===== config.mk =====
export PLATFORM = asap7
export DESIGN_NAME = frame_capture_ctrl
export DESIGN_NICKNAME = d
export VERILOG_FILES = /design/src/rtl/ipu_pkg.sv /design/src/rtl/sync_edge_detect.sv /design/src/rtl/frame_capture_ctrl.sv
export SDC_FILE = /design/constraint.sdc
export NUM_CORES = 1
export LEC_CHECK = 0
export CELL_PAD_IN_SITES_DETAIL_PLACEMENT = 1
export CELL_PAD_IN_SITES_GLOBAL_PLACEMENT = 2
export CORE_ASPECT_RATIO = 0.9
export CORE_MARGIN = 1.2
export CORE_UTILIZATION = 30
export CORNER = BC
export CTS_CLUSTER_SIZE = 30
export DETAILED_ROUTE_END_ITERATION = 6
export DONT_BUFFER_PORTS = 1
export PLACE_DENSITY = 0.62
export SLEW_MARGIN = 25
export SYNTH_ARGS = -nofsm -noshare
export SYNTH_HDL_FRONTEND = slang
export SYNTH_SLANG_ARGS = --single-unit
export TNS_END_PERCENT = 1

===== constraint.sdc =====
# times in ps, capacitances in fF
create_clock -name iCLK -period 460 [get_ports iCLK]
set_input_delay 115 -clock iCLK [delete_from_list [all_inputs] [get_ports iCLK]]
set_output_delay 115 -clock iCLK [all_outputs]
set_load 1 [all_outputs]

===== src/rtl/ipu_pkg.sv =====
// ipu_pkg: shared capture-controller state encoding and default frame geometry
package ipu_pkg;
  typedef enum logic [1:0] {IDLE, ARM, CAPTURE, DONE} state_e;
  localparam int H_ACTIVE_DEF = 640;
  localparam int V_ACTIVE_DEF = 480;
endpackage


===== src/rtl/sync_edge_detect.sv =====
// sync_edge_detect: registers a level and emits single-cycle rise/fall pulses
module sync_edge_detect (
  input  logic clk_i,
  input  logic rst_i,
  input  logic d_i,
  output logic rise_o,
  output logic fall_o
);
  logic d_q;
  always_ff @(posedge clk_i) begin
    if (rst_i) d_q <= 1'b0;
    else d_q <= d_i;
  end
  assign rise_o = d_i & ~d_q;
  assign fall_o = ~d_i & d_q;
endmodule


===== src/rtl/frame_capture_ctrl.sv =====
// frame_capture_ctrl: arms on request, skips N frames, gates one whole frame and checks its geometry
module frame_capture_ctrl
  import ipu_pkg::*;
#(
  parameter int H_ACTIVE = H_ACTIVE_DEF,
  parameter int V_ACTIVE = V_ACTIVE_DEF,
  parameter int SKIP_W   = 3,
  parameter int CNT_W    = 12
) (
  input  logic              iCLK,
  input  logic              iRST,
  input  logic              iFVAL,
  input  logic              iLVAL,
  input  logic              iStart,
  input  logic [SKIP_W-1:0] iSkip,
  input  logic              iAbort,
  output logic              oBusy,
  output logic              oCapture_En,
  output logic              oDone,
  output logic              oErr,
  output logic [CNT_W-1:0]  oLine_cnt,
  output logic [CNT_W-1:0]  oPix_cnt
);
  state_e state_q, state_d;
  logic [SKIP_W-1:0] skip_q, skip_d;
  logic [CNT_W-1:0] line_q, line_d, pix_q, pix_d;
  logic err_q, err_d;
  logic sof, eof, eol, unused_lval_rise;
  sync_edge_detect u_fval (
    .clk_i (iCLK),
    .rst_i (iRST),
    .d_i   (iFVAL),
    .rise_o(sof),
    .fall_o(eof)
  );
  sync_edge_detect u_lval (
    .clk_i (iCLK),
    .rst_i (iRST),
    .d_i   (iLVAL),
    .rise_o(unused_lval_rise),
    .fall_o(eol)
  );
  // the first pixel of a frame can coincide with sof, so enable before CAPTURE is registered
  assign oCapture_En = iFVAL & iLVAL &
                       ((state_q == CAPTURE) | ((state_q == ARM) & sof & (skip_q == '0)));
  always_comb begin
    state_d = state_q;
    skip_d  = skip_q;
    line_d  = line_q;
    pix_d   = pix_q;
    err_d   = err_q;
    if (iAbort) state_d = IDLE;
    else begin
      case (state_q)
        IDLE: if (iStart) begin
          skip_d  = iSkip;
          line_d  = '0;
          pix_d   = '0;
          err_d   = 1'b0;
          state_d = ARM;
        end
        ARM: if (sof) begin
          if (skip_q == '0) state_d = CAPTURE;
          else skip_d = skip_q - 1'b1;
        end
        CAPTURE: begin
          if (eol) begin
            err_d  = err_q | (pix_q != CNT_W'(H_ACTIVE));
            pix_d  = '0;
            line_d = (line_q == '1) ? line_q : line_q + 1'b1;
          end
          // frame check sees the line count already updated by a coincident eol
          if (eof) begin
            err_d   = err_d | (line_d != CNT_W'(V_ACTIVE));
            state_d = DONE;
          end
        end
        DONE: state_d = IDLE;
        default: state_d = IDLE;
      endcase
      if (oCapture_En) pix_d = (pix_q == '1) ? pix_q : pix_q + 1'b1;
    end
  end
  always_ff @(posedge iCLK) begin
    if (iRST) begin
      state_q <= IDLE;
      skip_q  <= '0;
      line_q  <= '0;
      pix_q   <= '0;
      err_q   <= 1'b0;
    end else begin
      state_q <= state_d;
      skip_q  <= skip_d;
      line_q  <= line_d;
      pix_q   <= pix_d;
      err_q   <= err_d;
    end
  end
  assign oBusy     = state_q != IDLE;
  assign oDone     = state_q == DONE;
  assign oErr      = err_q;
  assign oLine_cnt = line_q;
  assign oPix_cnt  = pix_q;
endmodule


===== asap7_excerpts/config.mk =====
# From asap7/config.mk (excerpt)
# A value set with ?= is a default, which the design's own settings replace.
export DONT_USE_CELLS          = *x1p*_ASAP7* *xp*_ASAP7*
export DONT_USE_CELLS          += SDF* ICG*
export MIN_ROUTING_LAYER       ?= M2
export MIN_CLK_ROUTING_LAYER   ?= M4
export MAX_ROUTING_LAYER       ?= M7

===== asap7_excerpts/tech.lef =====
# From asap7/lef/asap7_tech_1x_201209.lef (excerpt)
LAYER M2
  TYPE ROUTING ;
  DIRECTION HORIZONTAL ;
  WIDTH 0.018 ;
  PITCH 0.045 0.036 ;
END M2
LAYER M3
  TYPE ROUTING ;
  DIRECTION VERTICAL ;
  PITCH 0.036 ;
  WIDTH 0.018 ;
END M3
LAYER M4
  TYPE ROUTING ;
  DIRECTION HORIZONTAL ;
  PITCH 0.048 ;
  WIDTH 0.024 ;
END M4
LAYER M5
  TYPE ROUTING ;
  DIRECTION VERTICAL ;
  PITCH 0.048 ;
  WIDTH 0.024 ;
END M5
LAYER M6
  TYPE ROUTING ;
  DIRECTION HORIZONTAL ;
  PITCH 0.064 ;
  WIDTH 0.032 ;
END M6
LAYER M7
  TYPE ROUTING ;
  DIRECTION VERTICAL ;
  PITCH 0.064 ;
  WIDTH 0.032 ;
  TYPE ROUTING ;
  DIRECTION VERTICAL ;
END M7
# From asap7/lef/asap7sc7p5t_28_R_1x_220121a.lef (excerpt)
SITE asap7sc7p5t
  CLASS CORE ;
  SIZE 0.054 BY 0.270 ;
END asap7sc7p5t

===== asap7_excerpts/setRC.tcl =====
# From asap7/setRC.tcl (excerpt)
# kohm/um and fF/um, for estimates until the routed wires are extracted.
set_layer_rc -layer M2 -resistance 4.62311E-02 -capacitance 1.84542E-01
set_layer_rc -layer M3 -resistance 3.63251E-02 -capacitance 1.53955E-01
set_layer_rc -layer M4 -resistance 2.03083E-02 -capacitance 1.89434E-01
set_layer_rc -layer M5 -resistance 1.93005E-02 -capacitance 1.71593E-01
set_layer_rc -layer M6 -resistance 1.18619E-02 -capacitance 1.76146E-01
set_layer_rc -layer M7 -resistance 1.25311E-02 -capacitance 1.47030E-01
set_wire_rc -signal -resistance 3.23151E-02 -capacitance 1.73323E-01
set_wire_rc -clock -resistance 5.13971E-02 -capacitance 1.44549E-01

===== asap7_excerpts/cells.lib =====
/* Parts of the Liberty data used for synthesis and timing (excerpt, values as in the source).
   Cells: for some kinds of gate, the type with the most instances after synthesis of run 1. It also
   covers part of the worst setup path after layout of run 1. Delay tables are given for some arcs
   of that path. All files have the units and conditions of the first. Other cells, attributes and
   tables are omitted. */
/* asap7/lib/NLDM/asap7sc7p5t_INVBUF_RVT_FF_nldm_220122.lib.gz */
library (asap7sc7p5t_INVBUF_RVT_FF_nldm_211120) {
  delay_model : table_lookup;
  capacitive_load_unit (1,ff);
  leakage_power_unit : "1pW";
  time_unit : "1ps";
  voltage_unit : "1V";
  nom_temperature : 0;
  nom_voltage : 0.77;
  operating_conditions (PVT_0P77V_0C) {
    process : 1;
    temperature : 0;
    voltage : 0.77;
  }
  lu_table_template (delay_template_7x7_x1) {
    variable_1 : input_net_transition;
    variable_2 : total_output_net_capacitance;
  }
  cell (INVx1_ASAP7_75t_R) {
    area : 0.04374;
    leakage_power () {
      value : 32.6162;
    }
    pin (Y) {
      direction : output;
      function : "!A";
      timing () {
        related_pin : "A";
        timing_sense : negative_unate;
        timing_type : combinational;
        cell_rise (delay_template_7x7_x1) {
          index_1 ("5, 10, 20, 40, 80, 160, 320");
          index_2 ("0.72, 1.44, 2.88, 5.76, 11.52, 23.04, 46.08");
          values ( \
            "5.14806, 7.10554, 10.9386, 18.4988, 33.611, 63.8098, 124.057", \
            "6.61307, 8.77241, 12.5882, 20.1878, 35.2695, 65.3812, 125.717", \
            "8.68634, 11.5546, 16.0743, 23.6779, 38.7117, 68.7532, 129.057", \
            "11.5826, 15.3862, 21.4407, 30.6086, 45.8807, 76.0423, 136.01", \
            "15.5679, 20.7902, 28.861, 41.2033, 59.6935, 89.9615, 149.886", \
            "21.3729, 28.3053, 39.0587, 55.8996, 80.5968, 117.616, 178.899", \
            "30.1036, 39.2435, 53.6985, 75.924, 109.691, 159.007, 233.942" \
          );
        }
      }
    }
    pin (A) {
      direction : input;
      capacitance : 0.683716;
    }
  }
}
/* asap7/lib/NLDM/asap7sc7p5t_OA_RVT_FF_nldm_211120.lib.gz */
library (asap7sc7p5t_OA_RVT_FF_nldm_211120) {
  cell (OA21x2_ASAP7_75t_R) {
    area : 0.10206;
    leakage_power () {
      value : 118.393;
    }
    pin (Y) {
      direction : output;
      function : "(A1 * B) + (A2 * B)";
    }
    pin (A1) {
      direction : input;
      capacitance : 0.618357;
    }
    pin (A2) {
      direction : input;
      capacitance : 0.64849;
    }
    pin (B) {
      direction : input;
      capacitance : 0.636321;
    }
  }
}
/* asap7/lib/NLDM/asap7sc7p5t_SIMPLE_RVT_FF_nldm_211120.lib.gz */
library (asap7sc7p5t_SIMPLE_RVT_FF_nldm_250407) {
  lu_table_template (delay_template_7x7) {
    variable_1 : input_net_transition;
    variable_2 : total_output_net_capacitance;
  }
  cell (AND4x1_ASAP7_75t_R) {
    area : 0.10206;
    pin (Y) {
      direction : output;
      function : "(A * B * C * D)";
      timing () {
        related_pin : "A";
        timing_sense : positive_unate;
        timing_type : combinational;
        cell_rise (delay_template_7x7) {
          index_1 ("5, 10, 20, 40, 80, 160, 320");
          index_2 ("0.72, 1.44, 2.88, 5.76, 11.52, 23.04, 46.08");
          values ( \
            "19.0343, 21.9196, 26.763, 35.1599, 50.6907, 81.0058, 141.408", \
            "20.1919, 23.0759, 27.9072, 36.3079, 51.8426, 82.1656, 142.56", \
            "22.7831, 25.654, 30.4707, 38.8797, 54.4157, 84.7502, 145.151", \
            "26.5672, 29.4923, 34.4487, 42.9974, 58.6001, 88.9564, 149.341", \
            "32.1184, 34.9977, 39.8546, 48.3928, 64.3509, 94.8272, 155.25", \
            "40.0788, 43.1041, 48.04, 56.4887, 72.2056, 102.867, 163.706", \
            "51.695, 55.0358, 60.1976, 68.893, 84.6204, 115.229, 175.99" \
          );
        }
      }
    }
    pin (A) {
      direction : input;
      capacitance : 0.65759;
    }
    pin (B) {
      direction : input;
      capacitance : 0.613859;
    }
    pin (C) {
      direction : input;
      capacitance : 0.612111;
    }
    pin (D) {
      direction : input;
      capacitance : 0.630056;
    }
  }
  cell (OR3x1_ASAP7_75t_R) {
    area : 0.08748;
    cell_leakage_power : 72.8067;
    leakage_power () {
      value : 72.8067;
    }
    pin (Y) {
      direction : output;
      function : "(A) + (B) + (C)";
    }
    pin (A) {
      direction : input;
      capacitance : 0.653695;
    }
    pin (B) {
      direction : input;
      capacitance : 0.613187;
    }
    pin (C) {
      direction : input;
      capacitance : 0.646268;
    }
  }
}
/* asap7/lib/NLDM/asap7sc7p5t_SEQ_RVT_FF_nldm_220123.lib */
library (asap7sc7p5t_SEQ_RVT_FF_nldm_220123) {
  lu_table_template (delay_template_7x7) {
    variable_1 : input_net_transition;
    variable_2 : total_output_net_capacitance;
  }
  cell (DFFHQNx1_ASAP7_75t_R) {
    area : 0.2916;
    leakage_power () {
      value : 150.698;
    }
    pin (QN) {
      direction : output;
      function : "IQN";
      timing () {
        related_pin : "CLK";
        timing_sense : non_unate;
        timing_type : rising_edge;
        cell_fall (delay_template_7x7) {
          index_1 ("5, 10, 20, 40, 80, 160, 320");
          index_2 ("0.72, 1.44, 2.88, 5.76, 11.52, 23.04, 46.08");
          values ( \
            "32.221, 35.789, 41.5655, 50.4255, 65.2031, 92.4605, 145.878", \
            "33.746, 37.3171, 43.095, 51.954, 66.7169, 93.9906, 147.409", \
            "36.461, 40.0331, 45.8049, 54.6668, 69.46, 96.7046, 150.123", \
            "40.3932, 43.9543, 49.7248, 58.5865, 73.3693, 100.627, 154.045", \
            "45.564, 49.1282, 54.8955, 63.7651, 78.5317, 105.809, 159.231", \
            "52.3004, 55.8437, 61.6145, 70.4879, 85.2735, 112.537, 165.966", \
            "60.604, 64.1543, 69.9242, 78.7897, 93.5819, 120.861, 174.31" \
          );
        }
      }
    }
    pin (CLK) {
      direction : input;
      capacitance : 0.52201;
    }
    pin (D) {
      direction : input;
      capacitance : 0.62135;
    }
    ff (IQN,IQNN) {
      clocked_on : "CLK";
      next_state : "!D";
    }
  }
}

# ---- The excerpt's cells in the synthesized netlist of run 1
# cell n area_um2
set synth_cell_usage {}
lappend synth_cell_usage {INVx1 41 1.793}
lappend synth_cell_usage {DFFHQNx1 32 9.331}
lappend synth_cell_usage {OR3x1 25 2.187}
lappend synth_cell_usage {OA21x2 20 2.041}
lappend synth_cell_usage {AND4x1 7 0.714}
lappend synth_cell_usage {{other types (26)} 141 14.842}
lappend synth_cell_usage {{all cells} 266 30.910}

# ---- Worst setup path after layout of run 1, arc by arc
# Extracted parasitics: loads include the wires, and delays are computed at the effective capacitance, not at the whole load.
dict set report layout_launch {
  path_kind {register -> output}
  launch_clk_at_ps 40.7
}
# cell pins edges wire_delay_in_ps input_transition_ps fanout load_cap_fF arc_delay_ps t_out_ps
set layout_path_arcs {}
lappend layout_path_arcs {DFFHQNx1 {CLK -> QN} {rise -> fall} 0.0 15.7 11 10.00 63.7 104.4}
lappend layout_path_arcs {INVx1 {A -> Y} {fall -> rise} 1.2 61.9 6 5.73 35.9 141.5}
lappend layout_path_arcs {AND4x1 {A -> Y} {rise -> rise} 0.5 47.8 1 1.18 29.5 171.5}
lappend layout_path_arcs {OAI21x1 {A2 -> Y} {rise -> fall} 0.1 13.8 4 4.18 14.6 186.2}
lappend layout_path_arcs {INVx1 {A -> Y} {fall -> rise} 0.6 24.3 11 8.96 32.7 219.5}
dict set report layout_capture {
  t_arrival_ps 221.6
  required_time_ps 345.0
  path_slack_ps 123.4
}

==> results.md, run 1 <==
- The run finished with clean final reports.
- The total of buffers placed on input and output ports is 0.
- The accumulated negative setup slack is 0 ps.
- The number of gates resized after CTS was 0.
- The total overflow reported by the global router is 0.
- For this block, wires on M2 add up to around 330 µm.
- After detailed routing, the number of remaining DRC violations is 0.
- The final weighted congestion of routability-driven global placement is around 0.53.
- The most numerous cell in the Yosys netlist is INVx1_ASAP7_75t_R.
- The amount of wire on M3 after detailed routing is approximately 330 µm.
- The HPWL after detailed placement is 529.6 µm.
- When the netlist entered floorplanning its net count stood at 275.
- Relative to the synthesized area, the layout overhead comes to 5.282%.
- Setup repair after global routing left no endpoint under its margin.
- The count of mapped cells out of synthesis is 266.
- By count the netlist is led by INVx1_ASAP7_75t_R, DFFHQNx1_ASAP7_75t_R, OR3x1_ASAP7_75t_R.
- The final critical delay including setup and external delays is 336.6 ps.
- Across the routed clock network, the largest skew measured is 2.595 ps.
- The maximum number of pins on one net before global-route repair is 28.
- In this run the tightest slew margin relative to its limit is 58.79%.
- The violation count after the first detailed-route iteration is around 50.
- For this run, the number of Yosys warnings is 1.
- The register area share after synthesis is around 30%.
- The primary flip-flop cell chosen by synthesis mapping is DFFHQNx1_ASAP7_75t_R.
- In this run the count of I/O pins placed on the die edge is 37.
- The M4 wire length is around 48 µm.
- The insertion delay of the later-clocked pin in the worst-skew pair is 41 ps.
- The clock tree from TritonCTS is done.
- The area occupied by registers is 9.331 µm².
- Once the clock tree was built, the setup fixing pass inserted 0 buffers.
- The final count of negative-setup-slack endpoints is 0.
- The post-cts hold buffer count is 0.
- The total chip power is 0.2002 mW.
- The placeable core region is around 100 µm².
- Clock-pin slew was measured on the worst setup and hold paths at 16 ps.
- The count of standard-cell rows is 35.
- From left edge to right edge, the die measures ~13 µm.
- Across every metal layer, demand over resource in global routing totals 5.691%.
- In the final layout, the multi-input gates occupy between 15 and 20 µm².
- The floorplan die height is 12.03 µm.
- The TritonCTS sink count is 32.
- Based on the critical path, the design can be clocked at up to roughly 3.0 GHz.
- The final-stage net count is between 200 and 300.
- The filler cells instantiated in the layout total between 500 and 600.
- The largest area contributor in the synthesized netlist is DFFHQNx1_ASAP7_75t_R.
- After synthesis the cells add up to 30.91 µm².
- IR analysis of the VDD net gives a maximum drop of approximately 1200 µV.
- The effective utilization at floorplan is between 30% and 40%.
- The total clock buffers created by CTS is 5.
- The distinct cell type count of the synthesized netlist is 31.
- Counting tap cells, the placed design contains a total of 321 instances.
- STA puts the critical path data arrival time at about 220 ps.
- The number of optimization iterations in the first detailed-route pass is 4.
- The total number of vias is between 2000 and 2500.
- STA classifies the critical path endpoint as an output port.
- The clock root buffer master is BUFx4_ASAP7_75t_R.
- Summed over all cells, the static leakage comes to slightly below 20 nW.
- The final worst-path cycle share is between 70% and 80%.
- For this run, asynchronously set or reset flops after synthesis account for 0%.
- For this design the ratio of total power to cell area is approximately 6000 nW/µm².
- The total number of H-tree levels is 2.
- For the pin with the worst max-slew slack, the measured transition is between 100 and 150 ps.
- The die covers 157.6 µm².
- The number of nets still failing antenna checks after routing is 0.
- Data on the critical path is required at its endpoint by ~350 ps.
- The mean instance size in the synthesized netlist is between 0.1 and 0.15 µm².
- The category of the worst setup path launch point is a flop.
- The utilization after layout is roughly 32%.
- Once layout is complete, the cells apart from fillers number between 300 and 400.
- The maximum count of clock buffers along a single path is 2.
- The via density per instance is approximately 7.2.
- The number of global-route vias before repair is between 2000 and 2500.
- 0 antenna diodes ended up in the layout.
- Across the run, the number of max-cap violations was 0.
- The classification of the worst-slack hold path is flop to flop.
- The first global-routing pass estimated about 1200 µm of wire.
- The final hold violation count is 0.
- The number of synthesized register bits is 32.
- Dividing the detail-routed wire length by the instance count gives approximately 2.2 µm.
- The area share of the largest cell type after synthesis is between 30% and 40%.
- In the post-synthesis netlist, the biggest area contributors are DFFHQNx1_ASAP7_75t_R, OR3x1_ASAP7_75t_R, OA21x2_ASAP7_75t_R.
- After detailed routing, the total wire length is approximately 730 µm.
- The post-route netlist has a little under a quarter of its cells at a drive strength greater than 1.
- The critical setup path kind is flop to output port.
- The number of max-slew violations in the final report is 0.
- In this run the worst path has a maximum fanout of 11.
## power by group
group	switching, mW	internal [mW]	total [mW]
Sequential	0.00209	0.106	0.108
Clock	0.0378	0.0365	0.0743
Combinational	0.0101	0.00762	0.0177
## sequential cells by signal, summed over array words and instances (netlist names)
name,cells
oErr,1
oLine_cnt,12
oPix_cnt,12
skip_q,3
state_q,2
u_fval.d_q,1
u_lval.d_q,1
## final timing paths
kind         cells past startpoint                   endpoint                       from  slack (ps)
max                              4                oCapture_En    state_q[0]$_SDFFE_PP0P_         123
min                              2  oLine_cnt[4]$_SDFFE_PP0P_  oLine_cnt[4]$_SDFFE_PP0P_          50
max reg2reg                      6   oPix_cnt[7]$_SDFFE_PP0P_    state_q[0]$_SDFFE_PP0P_         162
min reg2reg                      2  oLine_cnt[4]$_SDFFE_PP0P_  oLine_cnt[4]$_SDFFE_PP0P_          50
## kinds of logic after synthesis
group                  count (synthesis)  synth area share, %
AND/OR/NAND/NOR                      103                31.65
AO/OA/AOI/OAI                         71                26.89
buffers and inverters                 57                9.717
flip-flops                            32                30.19
XOR/XNOR                               3                1.557
## critical path, stage by stage (launching register included)
cell and delay, ps:
DFFHQNx1_ASAP7_75t_R 64, INVx1_ASAP7_75t_R 36, AND4x1_ASAP7_75t_R 29, OAI21x1_ASAP7_75t_R 15, INVx1_ASAP7_75t_R 33
## cell usage in the layout (no fill, tap or decap)
master                count
OAI21x1_ASAP7_75t_R       7
NOR2x1_ASAP7_75t_R       12
AO221x1_ASAP7_75t_R       2
OR4x1_ASAP7_75t_R         8
AND5x1_ASAP7_75t_R        7
AO21x2_ASAP7_75t_R        1
AND2x2_ASAP7_75t_R       18
INVx2_ASAP7_75t_R         1
XNOR2x2_ASAP7_75t_R       3
OR5x2_ASAP7_75t_R         1
AOI211x1_ASAP7_75t_R      4
BUFx4_ASAP7_75t_R         5
OR5x1_ASAP7_75t_R         1
AO32x1_ASAP7_75t_R        8
INVx1_ASAP7_75t_R        41
OA211x2_ASAP7_75t_R       5
AND3x1_ASAP7_75t_R       10
AND4x1_ASAP7_75t_R        7
AO21x1_ASAP7_75t_R       10
NAND2x1_ASAP7_75t_R       9
AOI21x1_ASAP7_75t_R       7
AOI221x1_ASAP7_75t_R      1
NAND3x1_ASAP7_75t_R       1
OR3x1_ASAP7_75t_R        25
OAI22x1_ASAP7_75t_R       5
BUFx4f_ASAP7_75t_R        2
OR2x2_ASAP7_75t_R         3
OA31x2_ASAP7_75t_R        1
NOR3x2_ASAP7_75t_R        1
OA21x2_ASAP7_75t_R       20
DFFHQNx1_ASAP7_75t_R     32
## layout make-up
class,count,area share [%]
multi-input cells,177,57.08
well taps,70,6.272
inverters,42,5.690
flip-flops and latches,32,28.67
clock buffers,7,2.285
## stage by stage
stage / cell area, µm² / setup slack (ps) / hold WS [ps]
after floorplan: 30.91 / 173.1 / 47.21
final: 32.54 / 123.4 / 49.59
after global routing: 32.54 / 112.3 / 51.84
after detailed placement: 31.80 / 152.4 / 49.29
after global placement: 31.80 / 152.9 / 49.64
after CTS: 32.54 / 123.7 / 49.59
## metal layers
layer / vias up / share of wire, % / global-route usage (%)
M4: 29 / 6.6 / 2.033
M1: 924 / - / -
M3: 89 / 45 / 10.18
M5: 2 / 3.2 / 1.757
M2: 1323 / 45 / 13.96
M7: - / 0 / 0
M6: 0 / 0 / 0
No activity file was read; power rests on OpenSTA's default activity.
==> run 2, diff against run 1 <==
==> constraint.sdc (replaced) <==
# times in ps, capacitances in fF
create_clock -name iCLK -period 330 [get_ports iCLK]
set_input_delay 82.5 -clock iCLK [delete_from_list [all_inputs] [get_ports iCLK]]
set_output_delay 82.5 -clock iCLK [all_outputs]
set_load 1 [all_outputs]
==> run 2 against run 1 <==
Compared with the run above:
- cell area increased by 1.9%
- non-clock buffer count grew 3
- critical path type unchanged
- global-route usage about the same
- wire length increased by 0.82%
- sequential power up 39%
- worst setup slack got worse by 73 ps
- sequential share of layout area fell by 0.53 points
- register-to-register slack got worse by 83 ps
- largest cell class unchanged
- die area did not move
==> results.md, run 2 (synthesis results as in run 1) <==
- The filler cell count in the final layout is 598.
- The number of max-slew violations in the final report is 0.
- The total number of vias is between 2000 and 2500.
- The maximum count of clock buffers along a single path is 2.
- After detailed routing, the average wire length per cell comes to 2.211 µm.
- In this run the worst setup path begins at state_q[1]$_SDFFE_PP0P_.
- The category of the worst setup path launch point is a flop.
- STA classifies the critical path endpoint as an output port.
- The remaining max-slew budget at the tightest pin is about three fifths.
- In this run, post-CTS repair resized a total of 0 instances.
- The total power divided by cell area is about 9500 nW/µm².
- The largest voltage drop on the vdd net is around 2600 µV.
- The die covers between 150 and 200 µm².
- The filler-free cell count of the finished design is ~330.
- The final critical delay including setup and external delays is around 280 ps.
- The cell sitting at the root of the clock tree is a BUFx4_ASAP7_75t_R.
- The first routing iteration left 41 violations.
- After routing, the total negative slack on setup checks comes to 0 ps.
- The startpoint identified for the worst register-to-register timing path is state_q[1]$_SDFFE_PP0P_.
- 37 I/O pins were placed.
- The critical setup path kind is flop to output port.
- The data arrival time of the critical path is ~200 ps.
- The TritonCTS sink count is 32.
- The capture point of the worst reg-to-reg path is oPix_cnt[2]$_SDFFE_PP0P_.
- The number of hold buffers added after CTS was 0.
- The final weighted congestion of routability-driven global placement is between 0.5 and 0.6.
- The floorplan step set the die width to approximately 13 µm.
- In the layout the commonest cells are INVx1_ASAP7_75t_R, DFFHQNx1_ASAP7_75t_R, OR3x1_ASAP7_75t_R, OA21x2_ASAP7_75t_R, AND2x2_ASAP7_75t_R.
- The number of antenna repair diodes is 0.
- From bottom edge to top edge, the die measures between 10 and 15 µm.
- In this run the static leakage power is a little over 20 nW.
- Along the worst hold path, the cell count comes to 1.
- The total number of H-tree levels is 2.
- The amount of wire on M3 after detailed routing is between 300 and 400 µm.
- The number of global-route vias before repair is between 2000 and 2500.
- Entering global routing, the biggest net connects 28 pins.
- Summed over all layers, the global routing overflow is 0.
- The setup slack of the worst register-to-register path is 78 ps.
- The final worst-path cycle share is a little over four fifths.
- The count of buffers added by post-CTS timing repair for setup is 0.
- The area growth from synthesis to layout is 7.263%.
- Setup repair after global routing left no endpoint under its margin.
- The highest fanout seen on the critical path is 11.
- The total clock buffers created by CTS is 5.
- The net count of the finished layout is 270.
- The number of optimization iterations in the first detailed-route pass is 4.
- Registers take about 9.3 µm².
- After clock tree synthesis, the clock-pin slew on the worst setup and hold paths is approximately 16 ps.
- The clock skew is between 2 and 2.5 ps.
- The upper clock frequency limit is between 3 and 4 GHz.
- Max-cap violations in this run came to 0.
- The effective utilization at floorplan is between 30% and 40%.
- The placeable core region is just over 100 µm².
- The via density per instance is between 6 and 7.
- For hold timing, the worst endpoint is oLine_cnt[11]$_SDFFE_PP0P_.
- Cells with a size suffix above 1 make up between 20% and 30% of the layout.
- The total track usage is under 10%.
- The required time at the worst-slack endpoint is 248 ps.
- The number of remaining DRC errors is 0.
- For the worst-skew pair, the clock arrives at the later sink with an insertion delay of between 40 and 50 ps.
- Once detail routing completed, the nets flagged for antenna violations numbered 0.
- The final count of negative-setup-slack endpoints is 0.
- The flow ran to the end, and the final reports show no timing, DRC or antenna violations.
- Leaving out fill and tap cells, the most frequent cell in the layout is INVx1_ASAP7_75t_R.
- The M4 wire length is 62 µm.
- The clock tree from TritonCTS is done.
- The worst reg-to-reg path cell count is 7.
- For this block, wires on M2 add up to about 320 µm.
- The count of standard-cell rows is 35.
- Port buffering added 0 buffers.
- In this run the worst hold path is classified as input pin to flop.
- The HPWL after detailed placement is between 500 and 600 µm.
- The total area of multi-input combinational cells is around 19 µm².
- The final hold violation count is 0.
- The startpoint identified for the worst hold timing path is iRST.
- At the pin with the least slew margin, the transition time is 134.0 ps.
- The total length of routed wires is roughly 730 µm.
- The number of placed instances, taps included, is ~320.
- The first global-routing pass estimated 1167 µm of wire.
run 2: worst max-delay path by stage:
stage | endpoint | depth (start not counted) | slack, ps
2_1_floorplan | oPix_cnt[2]$_SDFFE_PP0P_ | 8 | 82
3_3_place_gp | oPix_cnt[2]$_SDFFE_PP0P_ | 7 | 76
3_5_place_dp | oPix_cnt[2]$_SDFFE_PP0P_ | 7 | 74
4_1_cts | oCapture_En | 4 | 50
5_1_grt | oCapture_En | 4 | 41
6_report | oCapture_En | 4 | 50
run 2: per-layer routing:
metal / track usage, % / share of wire [%]
M2: 13.19 / 43
M3: 10.42 / 45
M4: 2.806 / 8.4
M6: 0 / 0
M5: 1.630 / 3.5
M7: 0 / 0
run 2: through the flow:
step                      instance area (µm²)  total power, mW  hold slack, ps  setup slack [ps]  util, %
after floorplan                         30.91           0.1808           47.21             82.26        -
after CTS                               33.15           0.3175           34.06             50.00    32.98
after global placement                  32.06           0.1818           49.46             76.43    31.89
final                                   33.15           0.3161           34.09             50.36    32.98
after global routing                    33.15           0.3238           32.91             40.99    32.98
after detailed placement                32.06           0.1817           49.36             73.67    31.89
run 2: critical path: stages (launching register included):
cell and delay [ps]:
DFFHQNx1_ASAP7_75t_R 58, INVx2_ASAP7_75t_R 19, AND2x2_ASAP7_75t_R 26, OAI21x1_ASAP7_75t_R 20
INVx1_ASAP7_75t_R 30
run 2: report_power, final:
part	internal, mW	switching [mW]	total [mW]
Combinational	0.0112	0.0150	0.0263
Sequential	0.148	0.00210	0.150
Clock	0.0842	0.0557	0.140
Total	0.243	0.0728	0.316
run 2: area by class of cell:
| cell class | instances | share of cell area (%) |
|---|---|---|
| flip-flops and latches | 32 | 28.14 |
| inverters | 42 | 5.585 |
| repair buffers | 3 | 0.7916 |
| clock buffers | 8 | 3.298 |
| well taps | 70 | 6.157 |
| multi-input cells | 177 | 56.02 |
